This design was run with a modified .lib file in place of the original IHP SG13G2 PDK's. Gate delays, capacitances and power were changed (see the excerpt below), so these are not the results of the original IHP SG13G2. The PDK's .lef, .gds and wire RC files are unchanged.

## src/rtl/xt_bus_pkg.sv

```systemverilog
// Shared types and default widths for the per-master bus front end.
package xt_bus_pkg;

  localparam int XT_ADDR_WIDTH = 32;
  localparam int XT_DATA_WIDTH = 32;

  typedef enum logic [1:0] {
    IDLE = 2'd0,
    REQ  = 2'd1,
    XFER = 2'd2,
    RESP = 2'd3
  } bus_port_state_e;

  typedef struct packed {
    logic                         write;
    logic [XT_ADDR_WIDTH-1:0]     addr;
    logic [XT_DATA_WIDTH-1:0]     wdata;
    logic [XT_DATA_WIDTH/8-1:0]   wstrb;
  } xt_cmd_t;

endpackage

```

## src/rtl/xt_bus_master_port.sv

```systemverilog
// Per-master front end: holds one command, requests the arbiter, strobes the
// shared bus while granted and returns a single-cycle response or timeout error.
module xt_bus_master_port
  import xt_bus_pkg::*;
#(
  parameter int ADDR_WIDTH     = XT_ADDR_WIDTH,
  parameter int DATA_WIDTH     = XT_DATA_WIDTH,
  parameter int TIMEOUT_CYCLES = 255
) (
  input  logic                    clk,
  input  logic                    rst,
  input  logic                    cmd_valid,
  output logic                    cmd_ready,
  input  logic                    cmd_write,
  input  logic [ADDR_WIDTH-1:0]   cmd_addr,
  input  logic [DATA_WIDTH-1:0]   cmd_wdata,
  input  logic [DATA_WIDTH/8-1:0] cmd_wstrb,
  output logic                    read_req,
  output logic                    write_req,
  input  logic                    read_grant,
  input  logic                    write_grant,
  output logic                    bus_re,
  output logic                    bus_we,
  output logic [ADDR_WIDTH-1:0]   bus_addr,
  output logic [DATA_WIDTH-1:0]   bus_wdata,
  output logic [DATA_WIDTH/8-1:0] bus_wstrb,
  input  logic                    bus_ack,
  input  logic [DATA_WIDTH-1:0]   bus_rdata,
  output logic                    rsp_valid,
  output logic [DATA_WIDTH-1:0]   rsp_rdata,
  output logic                    rsp_err
);

  localparam int CNT_W = $clog2(TIMEOUT_CYCLES);
  localparam logic [CNT_W-1:0] CNT_LAST = CNT_W'(TIMEOUT_CYCLES - 1);

  typedef struct packed {
    logic                    write;
    logic [ADDR_WIDTH-1:0]   addr;
    logic [DATA_WIDTH-1:0]   wdata;
    logic [DATA_WIDTH/8-1:0] wstrb;
  } cmd_t;

  bus_port_state_e  state;
  cmd_t             cmd_q;
  logic [CNT_W-1:0] cnt;
  logic             grant;
  logic             timeout;
  logic             busy;

  assign grant   = cmd_q.write ? write_grant : read_grant;
  assign timeout = (cnt == CNT_LAST);
  assign busy    = (state == REQ) || (state == XFER);

  // Outputs decode only from state and the latch, so reset drops them at once.
  assign cmd_ready = (state == IDLE);
  assign read_req  = busy && !cmd_q.write;
  assign write_req = busy && cmd_q.write;
  assign bus_re    = (state == XFER) && !cmd_q.write;
  assign bus_we    = (state == XFER) && cmd_q.write;
  assign rsp_valid = (state == RESP);
  assign bus_addr  = cmd_q.addr;
  assign bus_wdata = cmd_q.wdata;
  assign bus_wstrb = cmd_q.wstrb;

  always_ff @(posedge clk or posedge rst) begin
    if (rst) begin
      state     <= IDLE;
      cmd_q     <= '0;
      cnt       <= '0;
      rsp_rdata <= '0;
      rsp_err   <= 1'b0;
    end else begin
      case (state)
        IDLE: begin
          if (cmd_valid) begin
            cmd_q.write <= cmd_write;
            cmd_q.addr  <= cmd_addr;
            cmd_q.wdata <= cmd_wdata;
            cmd_q.wstrb <= cmd_wstrb;
            cnt         <= '0;
            state       <= REQ;
          end
        end
        REQ: begin
          if (timeout) begin
            rsp_err   <= 1'b1;
            rsp_rdata <= '0;
            state     <= RESP;
          end else begin
            cnt <= cnt + CNT_W'(1);
            if (grant) state <= XFER;
          end
        end
        XFER: begin
          // An ack on the timeout cycle still completes normally.
          if (bus_ack) begin
            rsp_err   <= 1'b0;
            rsp_rdata <= cmd_q.write ? '0 : bus_rdata;
            state     <= RESP;
          end else if (timeout) begin
            rsp_err   <= 1'b1;
            rsp_rdata <= '0;
            state     <= RESP;
          end else begin
            cnt <= cnt + CNT_W'(1);
            if (!grant) state <= REQ;
          end
        end
        RESP: begin
          rsp_err <= 1'b0;
          state   <= IDLE;
        end
        default: state <= IDLE;
      endcase
    end
  end

endmodule
```

## config.mk

```make
export PLATFORM = ihp-sg13g2
export DESIGN_NAME = xt_bus_master_port
export DESIGN_NICKNAME = d
export VERILOG_FILES = /design/src/rtl/xt_bus_pkg.sv /design/src/rtl/xt_bus_master_port.sv
export SDC_FILE = /design/constraint.sdc
export NUM_CORES = 1
export LEC_CHECK = 0
export BUFFER_PORTS_ARGS = -buffer_cell sg13g2_buf_2
export CORE_AREA = 20 20 195 198
export DETAILED_ROUTE_END_ITERATION = 8
export DIE_AREA = 0 0 215 218
export LIB_FILES = /design/modified/sg13g2_stdcell_typ_1p20V_25C.lib
export PLACE_DENSITY = 0.6
export RECOVER_POWER = 25
export SYNTH_ARGS = -nofsm -noshare
export SYNTH_HDL_FRONTEND = slang
export SYNTH_SLANG_ARGS = --single-unit
```

## constraint.sdc

```tcl
create_clock -name clk -period 5.11 [get_ports clk]
set_input_delay 0.2555 -clock clk [delete_from_list [all_inputs] [get_ports clk]]
set_output_delay 0.2555 -clock clk [all_outputs]
set_load 0.005 [all_outputs]
```

## ihp-sg13g2_excerpts/config.mk

```make
# Some lines of ihp-sg13g2/config.mk
# A value set with ?= is a default, which the design's own settings replace.
export DONT_USE_CELLS += \
sg13g2_lgcp_1 \
sg13g2_sighold \
sg13g2_slgcp_1 \
sg13g2_dfrbp_2
export IO_PLACER_V ?= Metal2
export IO_PLACER_H ?= Metal3
export MIN_ROUTING_LAYER    ?= Metal2
export MAX_ROUTING_LAYER    ?= Metal5
```

## ihp-sg13g2_excerpts/tech.lef

```lef
# Some lines of ihp-sg13g2/lef/sg13g2_tech.lef
LAYER Metal1
  TYPE ROUTING ;
  DIRECTION HORIZONTAL ;
  PITCH 0.42 ;
  WIDTH 0.16 ;
END Metal1
LAYER Metal2
  TYPE ROUTING ;
  DIRECTION VERTICAL ;
  PITCH 0.48 ;
  WIDTH 0.20 ;
END Metal2
LAYER Metal3
  TYPE ROUTING ;
  DIRECTION HORIZONTAL ;
  PITCH 0.42 ;
  WIDTH 0.20 ;
END Metal3
LAYER Metal4
  TYPE ROUTING ;
  DIRECTION VERTICAL ;
  PITCH 0.48 ;
  WIDTH 0.20 ;
END Metal4
LAYER Metal5
  TYPE ROUTING ;
  DIRECTION HORIZONTAL ;
  PITCH 0.42 ;
  WIDTH 0.20 ;
END Metal5
# Some lines of ihp-sg13g2/lef/sg13g2_stdcell.lef
SITE CoreSite
  CLASS CORE ;
  SIZE 0.48 BY 3.78 ;
END CoreSite
```

## ihp-sg13g2_excerpts/setRC.tcl

```tcl
# Some lines of ihp-sg13g2/setRC.tcl
# Resistance in kohm and capacitance in pF, per um of wire. Final timing uses extracted values instead.
set_layer_rc -layer Metal2 -resistance 2.53519E-03 -capacitance 1.69121E-04
set_layer_rc -layer Metal3 -resistance 1.54329E-03 -capacitance 1.82832E-04
set_layer_rc -layer Metal4 -resistance 6.31424E-04 -capacitance 1.66454E-04
set_layer_rc -layer Metal5 -resistance 6.84051E-04 -capacitance 8.57431E-05
set_wire_rc -signal -resistance 2.07259E-03 -capacitance 1.73072E-04
set_wire_rc -clock -resistance 2.48603E-03 -capacitance 1.44812E-04
```

## ihp-sg13g2_excerpts/modified/cells.lib

```liberty
/* modified .lib: these are not the original PDK's values */
/* An excerpt, not the whole library; the values are the modified ones that the flow read. Cells:
   for some kinds of gate, the type with the most total area after synthesis (run 1). Some cells of
   the worst setup path after layout (run 1) are included. Delay tables are given for some arcs of
   that path, cut to the rows and columns near its slews and loads. Where several tables fit an
   arc's edges, the slowest sets its delay; tables that set no delay on this path are left out. The
   other tables are samples, cut to their first index points. Other cells, attributes and tables are
   omitted. */
/* /design/modified/sg13g2_stdcell_typ_1p20V_25C.lib (modified) */
library (sg13g2_stdcell_typ_1p20V_25C) {
  delay_model : table_lookup;
  capacitive_load_unit (1,pf);
  leakage_power_unit : "1pW";
  time_unit : "1ns";
  voltage_unit : "1V";
  nom_voltage : 1.2;
  power_lut_template (POWER_7x7ds1) {
    variable_1 : input_transition_time;
    variable_2 : total_output_net_capacitance;
  }
  lu_table_template (TIMING_DELAY_7x7ds1) {
    variable_1 : input_net_transition;
    variable_2 : total_output_net_capacitance;
  }
  power_lut_template (passive_POWER_7x1ds1) {
    variable_1 : input_transition_time;
  }
  cell (sg13g2_a21oi_1) {
    area : 9.072;
    cell_leakage_power : 220.941;
    pin (Y) {
      direction : "output";
      function : "!((A1*A2)+B1)";
      max_capacitance : 0.3;
      timing () {
        related_pin : "A1";
        timing_sense : negative_unate;
        timing_type : combinational;
        cell_rise (TIMING_DELAY_7x7ds1) {
          index_1 ("0.0186, 0.0966");
          index_2 ("0.001, 0.0234, 0.039");
          values ( \
            "0.0548849, 0.209083, 0.314421", \
            "0.0849979, 0.24706, 0.352894" \
          );
        }
      }
    }
    pin (A1) {
      direction : "input";
      capacitance : 0.00301392;
    }
    pin (A2) {
      direction : "input";
      capacitance : 0.00304949;
    }
    pin (B1) {
      direction : "input";
      capacitance : 0.00287829;
    }
  }
  cell (sg13g2_and2_1) {
    area : 9.072;
    pin (X) {
      direction : "output";
      function : "(A*B)";
      max_capacitance : 0.3;
      timing () {
        related_pin : "B";
        timing_sense : positive_unate;
        timing_type : combinational;
        cell_rise (TIMING_DELAY_7x7ds1) {
          index_1 ("0.174, 0.3294");
          index_2 ("0.039, 0.0648, 0.108");
          values ( \
            "0.365585, 0.47612, 0.660334", \
            "0.416174, 0.526645, 0.711284" \
          );
        }
      }
    }
    pin (A) {
      direction : "input";
      capacitance : 0.00185607;
    }
    pin (B) {
      direction : "input";
      capacitance : 0.00185137;
    }
  }
  cell (sg13g2_and3_1) {
    area : 12.7008;
    cell_leakage_power : 390.121;
    pin (X) {
      direction : "output";
      function : "(A*B*C)";
      max_capacitance : 0.3;
    }
    pin (A) {
      direction : "input";
      capacitance : 0.00185108;
    }
    pin (B) {
      direction : "input";
      capacitance : 0.00183552;
    }
    pin (C) {
      direction : "input";
      capacitance : 0.00184141;
    }
  }
  cell (sg13g2_buf_1) {
    area : 7.2576;
    cell_leakage_power : 155.547;
    pin (X) {
      direction : "output";
      function : "A";
      max_capacitance : 0.3;
      timing () {
        related_pin : "A";
        timing_sense : positive_unate;
        timing_type : combinational;
        cell_rise (TIMING_DELAY_7x7ds1) {
          index_1 ("0.174, 0.3294");
          index_2 ("0.0234, 0.039, 0.0648");
          values ( \
            "0.302279, 0.379387, 0.506714", \
            "0.358786, 0.435749, 0.562501" \
          );
        }
      }
      internal_power () {
        related_pin : "A";
        rise_power (POWER_7x7ds1) {
          index_1 ("0.0186, 0.0966, 0.174");
          index_2 ("0.001, 0.0234, 0.039");
          values ( \
            "0.0111431, 0.0119426, 0.0119221", \
            "0.0106139, 0.0112693, 0.011419", \
            "0.010688, 0.0111688, 0.0111856" \
          );
        }
      }
    }
    pin (A) {
      direction : "input";
      capacitance : 0.00172018;
    }
  }
  cell (sg13g2_dfrbpq_1) {
    area : 48.9888;
    cell_leakage_power : 1107.82;
    pin (Q) {
      direction : "output";
      function : "IQ";
      max_capacitance : 0.3;
      timing () {
        related_pin : "CLK";
        timing_sense : non_unate;
        timing_type : rising_edge;
        cell_fall (TIMING_DELAY_7x7ds1) {
          index_1 ("0.0186, 0.0966, 0.174");
          index_2 ("0.001, 0.0234, 0.039");
          values ( \
            "0.228342, 0.309495, 0.360722", \
            "0.284003, 0.365342, 0.416772", \
            "0.321422, 0.402718, 0.454092" \
          );
        }
      }
    }
    pin (CLK) {
      direction : "input";
      capacitance : 0.00246502;
      internal_power () {
        rise_power (passive_POWER_7x1ds1) {
          index_1 ("0.0186, 0.0966, 0.174");
          values ( \
            "0.0132562, 0.0127926, 0.0128243" \
          );
        }
      }
    }
    pin (D) {
      direction : "input";
      capacitance : 0.00126346;
    }
    pin (RESET_B) {
      direction : "input";
      capacitance : 0.00452713;
    }
    ff (IQ,IQN) {
      clear : "RESET_B'";
      clocked_on : "CLK";
      next_state : "D";
    }
  }
  cell (sg13g2_inv_1) {
    area : 5.4432;
    cell_leakage_power : 125.376;
    pin (Y) {
      direction : "output";
      function : "!(A)";
      max_capacitance : 0.3;
      timing () {
        related_pin : "A";
        timing_sense : negative_unate;
        timing_type : combinational;
        cell_rise (TIMING_DELAY_7x7ds1) {
          index_1 ("0.0186, 0.0966");
          index_2 ("0.001, 0.0234, 0.039");
          values ( \
            "0.0203591, 0.0840479, 0.126856", \
            "0.0394351, 0.126105, 0.170619" \
          );
        }
      }
    }
    pin (A) {
      direction : "input";
      capacitance : 0.00272408;
    }
  }
  cell (sg13g2_mux2_1) {
    area : 18.144;
    cell_leakage_power : 379.362;
    pin (X) {
      direction : "output";
      function : "(!S*A0)+(S*A1)";
      max_capacitance : 0.3;
      timing () {
        related_pin : "S";
        timing_sense : negative_unate;
        timing_type : combinational;
        when : "(A0 * !A1)";
        cell_fall (TIMING_DELAY_7x7ds1) {
          index_1 ("0.174, 0.3294, 0.6408");
          index_2 ("0.001, 0.0234");
          values ( \
            "0.235785, 0.316167", \
            "0.273014, 0.353511", \
            "0.327469, 0.407995" \
          );
        }
      }
      internal_power () {
        related_pin : "S";
        rise_power (POWER_7x7ds1) {
          index_1 ("0.0186, 0.0966, 0.174");
          index_2 ("0.001, 0.0234, 0.039");
          values ( \
            "0.0162474, 0.0169287, 0.0169779", \
            "0.0160839, 0.0167306, 0.0168352", \
            "0.0160281, 0.0165481, 0.0166583" \
          );
        }
      }
    }
    pin (A0) {
      direction : "input";
      capacitance : 0.00197419;
    }
    pin (A1) {
      direction : "input";
      capacitance : 0.00204807;
    }
    pin (S) {
      direction : "input";
      capacitance : 0.00358572;
    }
  }
  cell (sg13g2_nand2_1) {
    area : 7.2576;
    cell_leakage_power : 145.43;
    pin (Y) {
      direction : "output";
      function : "!(A*B)";
      max_capacitance : 0.3;
      timing () {
        related_pin : "A";
        timing_sense : negative_unate;
        timing_type : combinational;
        cell_rise (TIMING_DELAY_7x7ds1) {
          index_1 ("0.0186, 0.0966, 0.174");
          index_2 ("0.001, 0.0234");
          values ( \
            "0.0372575, 0.142451", \
            "0.0716772, 0.212401", \
            "0.0888541, 0.267825" \
          );
        }
      }
    }
    pin (A) {
      direction : "input";
      capacitance : 0.00190471;
    }
    pin (B) {
      direction : "input";
      capacitance : 0.00196556;
    }
  }
  cell (sg13g2_nor2_2) {
    area : 10.8864;
    pin (Y) {
      direction : "output";
      function : "!(A+B)";
      max_capacitance : 0.3;
      timing () {
        related_pin : "B";
        timing_sense : negative_unate;
        timing_type : combinational;
        cell_rise (TIMING_DELAY_7x7ds1) {
          index_1 ("0.0966, 0.174, 0.3294");
          index_2 ("0.0234, 0.039");
          values ( \
            "0.174547, 0.235702", \
            "0.211713, 0.278277", \
            "0.268546, 0.34936" \
          );
        }
      }
    }
    pin (A) {
      direction : "input";
      capacitance : 0.00504889;
    }
    pin (B) {
      direction : "input";
      capacitance : 0.00487576;
    }
  }
  cell (sg13g2_nor2b_1) {
    area : 9.072;
    cell_leakage_power : 302.199;
    pin (Y) {
      direction : "output";
      function : "!(A+!B_N)";
      max_capacitance : 0.3;
    }
    pin (A) {
      direction : "input";
      capacitance : 0.00254343;
    }
    pin (B_N) {
      direction : "input";
      capacitance : 0.00197136;
    }
  }
  cell (sg13g2_o21ai_1) {
    area : 9.072;
    cell_leakage_power : 178.562;
    pin (Y) {
      direction : "output";
      function : "!((A1+A2)*B1)";
      max_capacitance : 0.3;
      timing () {
        related_pin : "A1";
        timing_sense : negative_unate;
        timing_type : combinational;
        cell_rise (TIMING_DELAY_7x7ds1) {
          index_1 ("0.0186, 0.0966");
          index_2 ("0.001, 0.0234");
          values ( \
            "0.0949149, 0.31755", \
            "0.135395, 0.363565" \
          );
        }
      }
    }
    pin (A1) {
      direction : "input";
      capacitance : 0.00229265;
    }
    pin (A2) {
      direction : "input";
      capacitance : 0.00227161;
    }
    pin (B1) {
      direction : "input";
      capacitance : 0.00218255;
    }
  }
  cell (sg13g2_or3_1) {
    area : 12.7008;
    cell_leakage_power : 184.104;
    pin (X) {
      direction : "output";
      function : "(A+B+C)";
      max_capacitance : 0.3;
      timing () {
        related_pin : "A";
        timing_sense : positive_unate;
        timing_type : combinational;
        cell_rise (TIMING_DELAY_7x7ds1) {
          index_1 ("0.0186, 0.0966");
          index_2 ("0.001, 0.0234, 0.039");
          values ( \
            "0.0871511, 0.178466, 0.237474", \
            "0.142347, 0.234194, 0.293148" \
          );
        }
      }
    }
    pin (A) {
      direction : "input";
      capacitance : 0.00236075;
    }
    pin (B) {
      direction : "input";
      capacitance : 0.00230014;
    }
    pin (C) {
      direction : "input";
      capacitance : 0.0021868;
    }
  }
  cell (sg13g2_xnor2_1) {
    area : 14.5152;
    cell_leakage_power : 395.377;
    pin (Y) {
      direction : "output";
      function : "!(A^B)";
      max_capacitance : 0.3;
      timing () {
        related_pin : "A";
        timing_sense : non_unate;
        timing_type : combinational;
        cell_rise (TIMING_DELAY_7x7ds1) {
          index_1 ("0.0186, 0.0966, 0.174");
          index_2 ("0.001, 0.0234, 0.039");
          values ( \
            "0.0750666, 0.257253, 0.381359", \
            "0.113074, 0.301645, 0.426253", \
            "0.136685, 0.339986, 0.465671" \
          );
        }
      }
    }
    pin (A) {
      direction : "input";
      capacitance : 0.00404769;
    }
    pin (B) {
      direction : "input";
      capacitance : 0.00366358;
    }
  }
}
```

The following results are with the modified .lib, not the original.
Word-level counts from Yosys, hierarchy flattened
Index checks and enable logic that the tools add are counted.

Add/sub/neg operators: 1. Equality and inequality tests: 8. Mux-type cells: 19. Reductions and logical operators: 13.

Operators by type and width (number): two-way mux 32 bit (3); one-hot mux 32 bit (2 select lines) (1); two-way mux 8 bit (3); one-hot mux 8 bit (3 select lines) (1); two-way mux 2 bit (6); adder 8 x 1 -> 8 bit (second input constant) (1); equality test 8 bit (second input constant) (1); one-hot mux 2 bit (4 select lines) (1); AND reduction 3 bit (2); nonzero test 3 bit (2); equality test 2 bit (second input constant) (2); logical AND 1 bit (4); inequality test 2 bit (second input constant) (2); inequality test 4 bit (second input constant) (1); two-way mux 1 bit (3); inequality test 3 bit (second input constant) (1); one-hot mux 1 bit (3 select lines) (1); equality test 2 x 1 -> 1 bit (second input constant) (1); zero test 2 bit (1); AND reduction 2 bit (1); nonzero test 2 bit (1); zero test 1 bit (1); logical OR 1 bit (1).

Register bits: 112. Bits of input ports: 107.

Longest topological paths before layout
Gate-level depths: netlist (run 1).

Depth after elaboration: 5. Gate-level depth with buffers: 7. Depth with buffers taken out: 4.

Least setup slack after synthesis (run 1)
Ideal clock, no wire load.

Path kind: flip-flop to flip-flop. Start point: register cnt[2]. End point: register rsp_rdata[0]. Arrival time: 1.426 ns. Path slack: 3.498 ns. Cell stages (with the launch flop): 8. Period minus slack after synthesis: 1.612 ns. Cell sequence: dfrbpq_1 -> and3_1 -> buf_8 -> nand3_1 -> a22oi_1 -> buf_8 -> buf_16 -> o21ai_1.

Word-level cells in the longest chain between the ends: 4.

Ends and longest elaborated chain: start, declared (line xt_bus_master_port.sv:46) `logic [CNT_W-1:0] cnt;`; start signal, assigned (line xt_bus_master_port.sv:91) `cnt <= cnt + CNT_W'(1);`; start signal, assigned (line xt_bus_master_port.sv:106) `cnt <= cnt + CNT_W'(1);`; equality test 8 bit * (line xt_bus_master_port.sv:52) `assign timeout = (cnt == CNT_LAST);`; two-way mux 32 bit *; two-way mux 32 bit; one-hot mux 32 bit (2 select lines) *; end signal, assigned (line xt_bus_master_port.sv:99) `rsp_rdata <= cmd_q.write ? '0 : bus_rdata;`; end, declared (line xt_bus_master_port.sv:30) `output logic [DATA_WIDTH-1:0] rsp_rdata,`.

Every way passes the cells marked *; elsewhere a longest branch is shown, timed or not. A chain may end at the register's enable or synchronous reset.

Final worst setup path (run 1)
Start point: register state[0]. End point: register cmd_q, in the netlist bus_wdata[29].

Word-level cells in the longest chain between the ends: 2.

Ends and longest elaborated chain: start, declared (line xt_bus_master_port.sv:44) `bus_port_state_e state;`; start signal, assigned (line xt_bus_master_port.sv:68) `state <= IDLE;`; start signal, assigned (line xt_bus_master_port.sv:82) `state <= REQ;`; start signal, assigned (line xt_bus_master_port.sv:89) `state <= RESP;`; zero test 2 bit (line xt_bus_master_port.sv:74) `case (state)`; AND reduction 2 bit (no source line); end, declared (line xt_bus_master_port.sv:45) `cmd_t cmd_q;`.

Every way passes these cells.

Use of the excerpt's cells after synthesis (run 1)
Cells by type: dfrbpq_1 (number 112, total area 5486.7 um^2); mux2_1 (number 69, total area 1251.9 um^2); buf_1 (number 70, total area 508.0 um^2); o21ai_1 (number 39, total area 353.8 um^2); nand2_1 (number 36, total area 261.3 um^2); inv_1 (number 37, total area 201.4 um^2); a21oi_1 (number 10, total area 90.7 um^2); or3_1 (number 5, total area 63.5 um^2); and3_1 (number 3, total area 38.1 um^2); nor2b_1 (number 4, total area 36.3 um^2); and2_1 (number 2, total area 18.1 um^2); xnor2_1 (number 1, total area 14.5 um^2); nor2_2 (number 1, total area 10.9 um^2); types not in the excerpt (17) (number 44, total area 673.1 um^2); total (number 433, total area 9008.4 um^2).

Cell delays on the worst setup path of the routed design (run 1)
Extracted parasitics: loads include the wires, and delays are computed at the effective capacitance, not at the whole load.

Path kind: flip-flop to flip-flop. Launch clock arrival: 0.5050 ns.

Arc by arc: dfrbpq_1 (pins CLK to Q, transitions rise to fall, input wire delay 0.0000 ns, input transition 0.0600 ns, fanout 8, output load 0.0289 pF, arc delay 0.3570 ns); nor2_2 (pins B to Y, transitions fall to rise, input wire delay 0.0002 ns, input transition 0.1393 ns, fanout 8, output load 0.0323 pF, arc delay 0.2314 ns); and2_1 (pins B to X, transitions rise to rise, input wire delay 0.0004 ns, input transition 0.2076 ns, fanout 8, output load 0.0429 pF, arc delay 0.3926 ns); buf_1 (pins A to X, transitions rise to rise, input wire delay 0.0004 ns, input transition 0.2784 ns, fanout 7, output load 0.0400 pF, arc delay 0.4216 ns); buf_1 (pins A to X, transitions rise to rise, input wire delay 0.0010 ns, input transition 0.2991 ns, fanout 8, output load 0.0356 pF, arc delay 0.4077 ns); buf_1 (pins A to X, transitions rise to rise, input wire delay 0.0005 ns, input transition 0.2681 ns, fanout 8, output load 0.0436 pF, arc delay 0.4353 ns); mux2_1 (pins S to X, transitions rise to fall, input wire delay 0.0011 ns, input transition 0.3240 ns, fanout 1, output load 0.0050 pF, arc delay 0.2861 ns).

Arrival time: 3.0404 ns. Data required time: 5.4631 ns. Path slack: 2.4227 ns.

The following results are with the modified .lib, not the original.
==> run metrics, run 1 <==
run status=finished with violations; failing checks=max-fanout violations; synthesized area per cell=20.80 sq um; clock latency on the worst-skew pair=0.53 ns; Top FF cell, synth=dfrbpq_1; total number of vias=3,843; Detailed Routing Iterations Pass 1=4; global routing usage on Metal3=10.22%; Syn Inst Count=433; Final period util=52.59%; CTS sink count=112; most frequent cells after synthesis=112 x dfrbpq_1, 70 x buf_1, 69 x mux2_1; count leader, synth=dfrbpq_1; fin nets=821; vias in the first global route=4,197; Buffers on Ports=213; WP data required=5.46 ns; Routed WL=21,780 um; f_max=372.1 MHz; Max-cap violations=0; Num CTS Buffers=17; Tightest Pin Transition=0.3749 ns; Residual DRC=0; number of setup buffers added after CTS=0; Final min period=2.687 ns; final total power=0.004662 W; post-synth top area cell=dfrbpq_1; First DRT Iteration DRCs=155; # fillers=1,756; GRT Util Overall=6.038%; Rows=46; unrepaired setup endpoints after global routing=false; Synth area leaders=dfrbpq_1 61%, mux2_1 14%, buf_1 5.6%; Post-Syn Nets=540; I/O Pins=214; PwrDens=368.8 nW/um^2; n_diodes=0; Worst Hold Path Cells=2; GR Metal2 Demand/Resource=14.29%; HP Class=in2reg; critical path class=reg2reg; Core Area=30,380 sq um; Initial Util=29.65%; Placer Congestion=0.5508; crit-path max FO=8; buffers from clock root to sink, at most=2; Max Clock Skew=0.02352 ns; # setup viols final=0; antenna violations before repair=0; first-pass GRT wire length=31,360 um; arrival time of the worst setup path=3.04 ns; worst reg-to-reg path cell count=6; Clock transition at path regs=0.06 ns; final hold viol count=0; Max Slew Vio Count=0; Slew headroom=85.05%; Yosys Warn Count=1; H-tree depth=4; CP endpoint kind=register; Root Driver=buf_8; Mapped Area=9008 sq um; Netlist cell types=30; post-synth top area share=60.91%; Post-DRT Antenna Nets=0; Global Route Metal4 Usage=0%; ratio of cells with drive above 1 in the final layout=31.46%; Leak=2278 nW; Vias per Instance=5.397; die area=46,870 sq um; largest net degree at the start of global routing=17; final core utilization=41.60%; worst vdd ir=4.258 mV; gr ovfl total=0; GR peak layer=Metal2; die span in x=215 um; max-fanout violation count=1; register bit total from synthesis=112; type of origin of the critical path=register; Synth-to-Final Area Change=40.30%; setup_tns=0 ns; Routed WL per cell=30.60 um; Die Height=218 um; placed wire-length estimate=16,630 um; TritonCTS clock tree=built; Seq/Total Area, Yosys=60.91%; Tap Count=0
==> through the flow <==
stage | instance area, sq um | cells | hold WS (ns) | setup slack, ns
finish | 12640 | 712 | 0.03773 | 2.423
global route | 12640 | 712 | 0.01504 | 2.177
CTS | 12450 | 699 | 0.001495 | 2.320
detailed placement | 10310 | 597 | 0.4125 | 2.341
global placement | 10310 | 597 | 0.4062 | 2.593
floorplan | 9009 | 433 | 0.3644 | 2.703
==> final cells by class <==
cell class | instances | area [sq um] | area share, %
multi-input combinational | 195 | 2400 | 18.99
inverter | 37 | 201.4 | 1.593
timing repair buffer | 351 | 3801 | 30.07
sequential | 112 | 5487 | 43.41
clock buffer | 17 | 749.3 | 5.929
==> worst paths after layout <==
kind,startpoint,to,slack [ns]
setup / recovery,state[0],bus_wdata[29],2.42
max in group asynchronous,rst,bus_wdata[7],3.33
setup reg to reg,state[0],bus_wdata[29],2.42
min in group asynchronous,rst,bus_addr[5],0.46
hold reg to reg,rsp_rdata[5],rsp_rdata[5],0.43
hold / removal,cmd_wdata[9],bus_wdata[9],0.04
==> layout by cell type, fill, tap and decap left out, types with 5 or more instances in the layout <==
master         Yosys  routed
inv_1             37      37
dfrbpq_1         112     112
o21ai_1           39      39
mux2_1            69      69
buf_2              7     201
a21oi_1           10      10
buf_1             70      52
buf_16             3      16
or3_1              5       5
dlygate4sd3_1      0      98
nand2_1           36      36
==> registers in the layout (all words and copies together), names as in the netlist <==
| register | cells |
|---|---|
| bus_addr | 32 |
| cmd_q | 1 |
| rsp_rdata | 32 |
| cnt | 8 |
| bus_wstrb | 4 |
| rsp_err | 1 |
| state | 2 |
| bus_wdata | 32 |
==> cells by family after synthesis <==
group / Yosys count / share of synthesized area (%)
xor gates and xnor gates: 1 / 0.1611
AOI/OAI and AO/OA: 52 / 5.337
and+or+nand+nor: 73 / 7.251
muxes: 69 / 13.90
buffers and inverters: 126 / 12.45
DFF: 112 / 60.91
==> power breakdown <==
part / internal (W) / switching, W
combinational: 0.000947 / 0.000337
clock: 0.000931 / 0.000210
sequential: 0.00210 / 0.000131
total: 0.00398 / 0.000679
==> routing by layer <==
metal	up-vias	routed length [um]
Metal1	2013	-
Metal2	1772	11370
Metal3	56	10140
Metal4	2	274
Metal5	-	4
==> timing repair <==
item                                   CTS  global route
endpoints found under the hold margin   85            13
hold buffers                            85            13
gates resized for setup                  0             0
==> worst max-delay path, stage by stage (launching register included) <==
cell	delay, ns
dfrbpq_1	0.36
nor2_2	0.23
and2_1	0.39
buf_1	0.42
buf_1	0.41
buf_1	0.44
mux2_1	0.29
(Power assumes the default switching activity.)
==> inputs of run 2 (changes only) <==
--- a/config.mk
+++ b/config.mk
@@ -5,10 +5,11 @@
 export SDC_FILE = /design/constraint.sdc
 export NUM_CORES = 1
 export LEC_CHECK = 0
+export ABC_AREA = 1
 export BUFFER_PORTS_ARGS = -buffer_cell sg13g2_buf_2
-export CORE_AREA = 20 20 195 198
+export CORE_AREA = 20 20 194 197
 export DETAILED_ROUTE_END_ITERATION = 8
-export DIE_AREA = 0 0 215 218
+export DIE_AREA = 0 0 214 217
 export LIB_FILES = /design/modified/sg13g2_stdcell_typ_1p20V_25C.lib
 export PLACE_DENSITY = 0.6
 export RECOVER_POWER = 25
==> constraint.sdc (replaced) <==
create_clock -name clk -period 2.7 [get_ports clk]
set_input_delay 0.135 -clock clk [delete_from_list [all_inputs] [get_ports clk]]
set_output_delay 0.135 -clock clk [all_outputs]
set_load 0.005 [all_outputs]
The following results are with the modified .lib, not the original.
==> run 2 against run 1 <==
- the run still ends with max-fanout violations unresolved
- core utilization rose by 0.48 points
- worst setup slack got worse by 1.8 ns
- routed wire length rose by 1.6%
- flip-flop and latch count did not move
- critical endpoint is now bus_wstrb[2]
- largest cell class unchanged
==> run metrics, run 2 <==
run status=finished with violations; failing checks=max-fanout violations; Final period util=76.00% (+23 points); final total power=0.008369 W (+80%); WP data required=3.03 ns (-2.43 ns); Syn Inst Count=427 (-1.4%); Mapped Area=8883 sq um (-1.4%); register bit total from synthesis=112 (unchanged); CP endpoint kind=register; most frequent cells after synthesis=112 x dfrbpq_1, 69 x mux2_1, 68 x buf_1; R2R setup slack=0.65 ns (-1.77 ns); number of setup buffers added after CTS=0 (unchanged); largest net degree at the start of global routing=17 (unchanged); synthesized area per cell=20.80 sq um (about the same); antenna violations before repair=0 (unchanged); GRT Util Overall=6.361% (+0.32 points); setup_tns=0 ns (unchanged); Core Area=30,210 sq um (-0.55%); type of origin of the critical path=register; PwrDens=658.2 nW/um^2 (+78%); n_diodes=0 (unchanged); HP Class=in2reg; # setup viols final=0 (unchanged); I/O Pins=214 (unchanged); clock latency on the worst-skew pair=0.51 ns (-0.02 ns); Yosys Warn Count=1 (unchanged); crit-path max FO=8 (unchanged); most frequent cells in the layout=211 x buf_2, 112 x dfrbpq_1, 101 x dlygate4sd3_1; Seq/Total Area, Yosys=61.77% (+0.87 points); area of the multi-input gates=2261 sq um (-5.8%); die span in x=214 um (-0.47%); final hold viol count=0 (unchanged); Num CTS Buffers=17 (unchanged); Final min period=2.052 ns (-0.6352 ns); Die Height=217 um (-0.46%); Tightest Pin Transition=0.5439 ns (+0.1690 ns); post-synth top area share=61.77% (+0.87 points); post-synth top area cell=dfrbpq_1; Top FF cell, synth=dfrbpq_1; Detailed Routing Iterations Pass 1=4 (unchanged); f_max=487.3 MHz (+31%); Residual DRC=0 (unchanged); placed cells=600 (+0.50%); final core utilization=42.08% (+0.48 points); Rows=46 (unchanged); max-fanout violation count=1 (unchanged); Placer Congestion=0.5888 (+6.9%); TritonCTS clock tree=built; arrival time of the worst setup path=2.39 ns (-0.65 ns); Critical Path Source=state[0]; CTS sink count=112 (unchanged); Max-cap violations=0 (unchanged); Metal3 WL post-DR=9203 um (-9.2%); Vias per Instance=5.416 (+0.35%); vias in the first global route=4,201 (+0.095%); worst vdd ir=5.890 mV (+38%); worst reg-to-reg path cell count=5 (-1); first-pass GRT wire length=32,540 um (+3.8%); Max Clock Skew=0.002938 ns (-0.02058 ns); Slew headroom=78.31% (-6.7 points); Root Driver=buf_8; Buffers on Ports=213 (unchanged); Post-DRT Antenna Nets=0 (unchanged); Clock transition at path regs=0.06 ns (about the same); Tap Count=0 (unchanged); First DRT Iteration DRCs=173 (+12%); Initial Util=29.40% (-0.25 points); buffers from clock root to sink, at most=2 (unchanged); sequential cell area=5487 sq um (unchanged); Netlist cell types=23 (-23%); FF-to-FF End=bus_wstrb[2]; ratio of cells with drive above 1 in the final layout=33.84% (+2.4 points); worst r2r src=state[0]; H-tree depth=4 (unchanged); Metal2 wire length=12,380 um (+8.9%); unrepaired setup endpoints after global routing=false; die area=46,440 sq um (-0.92%); critical path class=reg2reg; Routed WL=22,130 um (+1.6%); total number of vias=3,889 (+1.2%); Synth-to-Final Area Change=43.12%; Synth area leaders=dfrbpq_1 62%, mux2_1 14%, buf_1 5.6%; Metal4 wire length=552 um (+100%); placed wire-length estimate=16,830 um (+1.2%); count leader, synth=dfrbpq_1; Non-Filler Instances=718 (+0.84%); critical path endpoint=bus_wstrb[2]; most common cell after layout, fill and taps aside=buf_2; Post-Syn Nets=534 (-1.1%); Max Slew Vio Count=0 (unchanged); Leak=2247 nW (-1.4%); fin nets=827 (+0.73%); Routed WL per cell=30.82 um (+0.75%); gr ovfl total=0 (unchanged); # fillers=1,762 (+0.34%)
-- run 2: timing repair --
| item | CTS | global route |
|---|---|---|
| hold buffers | 101 | 0 |
| endpoints found under the hold margin | 101 | 0 |
| resized for setup | 0 | 0 |
-- run 2: kinds of logic after synthesis --
family / share of synthesized area [%]
AO/OA/AOI/OAI: 6.665
buffers and inverters: 12.79
flip-flops: 61.77
multiplexers: 14.10
AND/OR/NAND/NOR: 4.678
-- run 2: area by class of cell --
cell class	instances	share of cell area, %
clock buffers	17	5.894
inverters	54	2.455
multi-input cells	176	17.78
flip-flops and latches	112	43.16
repair buffers	359	30.71
-- run 2: worst min-delay path by stage --
stage               cells past startpoint      endpoint  slack (ns)          from
CTS                                     4       rsp_err        0.06       bus_ack
finish                                  4       rsp_err        0.09       bus_ack
floorplan                               2  rsp_rdata[0]        0.29  bus_rdata[0]
global placement                        2       rsp_err        0.40       rsp_err
global route                            4       rsp_err        0.08       bus_ack
detailed placement                      2       rsp_err        0.40       rsp_err
-- run 2: metrics by stage --
stage / setup WS, ns / instance area (sq um) / hold slack (ns)
6_report: 0.6479 / 12710 / 0.08680
2_1_floorplan: 0.4136 / 8883 / 0.2882
3_3_place_gp: 0.6881 / 10330 / 0.4020
5_1_grt: 0.3608 / 12710 / 0.08129
4_1_cts: 0.5100 / 12730 / 0.05881
3_5_place_dp: 0.5569 / 10330 / 0.3981
-- run 2: worst max-delay path, stage by stage (launching register included) --
cell	delay, ns
dfrbpq_1	0.34
nor2_2	0.11
nand2_1	0.50
buf_2	0.43
buf_2	0.29
mux2_1	0.20
-- run 2: metal layers --
metal	part of all wire [%]	vias up	track usage [%]
Metal1	-	2031	-
Metal2	56	1783	16.65
Metal3	42	75	9.520
Metal5	0	-	0
Metal4	2.5	0	0
-- run 2: report_power, final --
group          total, W  switching (W)  internal [W]
combinational   0.00222       0.000596       0.00163
clock           0.00216       0.000402       0.00176
sequential      0.00398       0.000215       0.00377
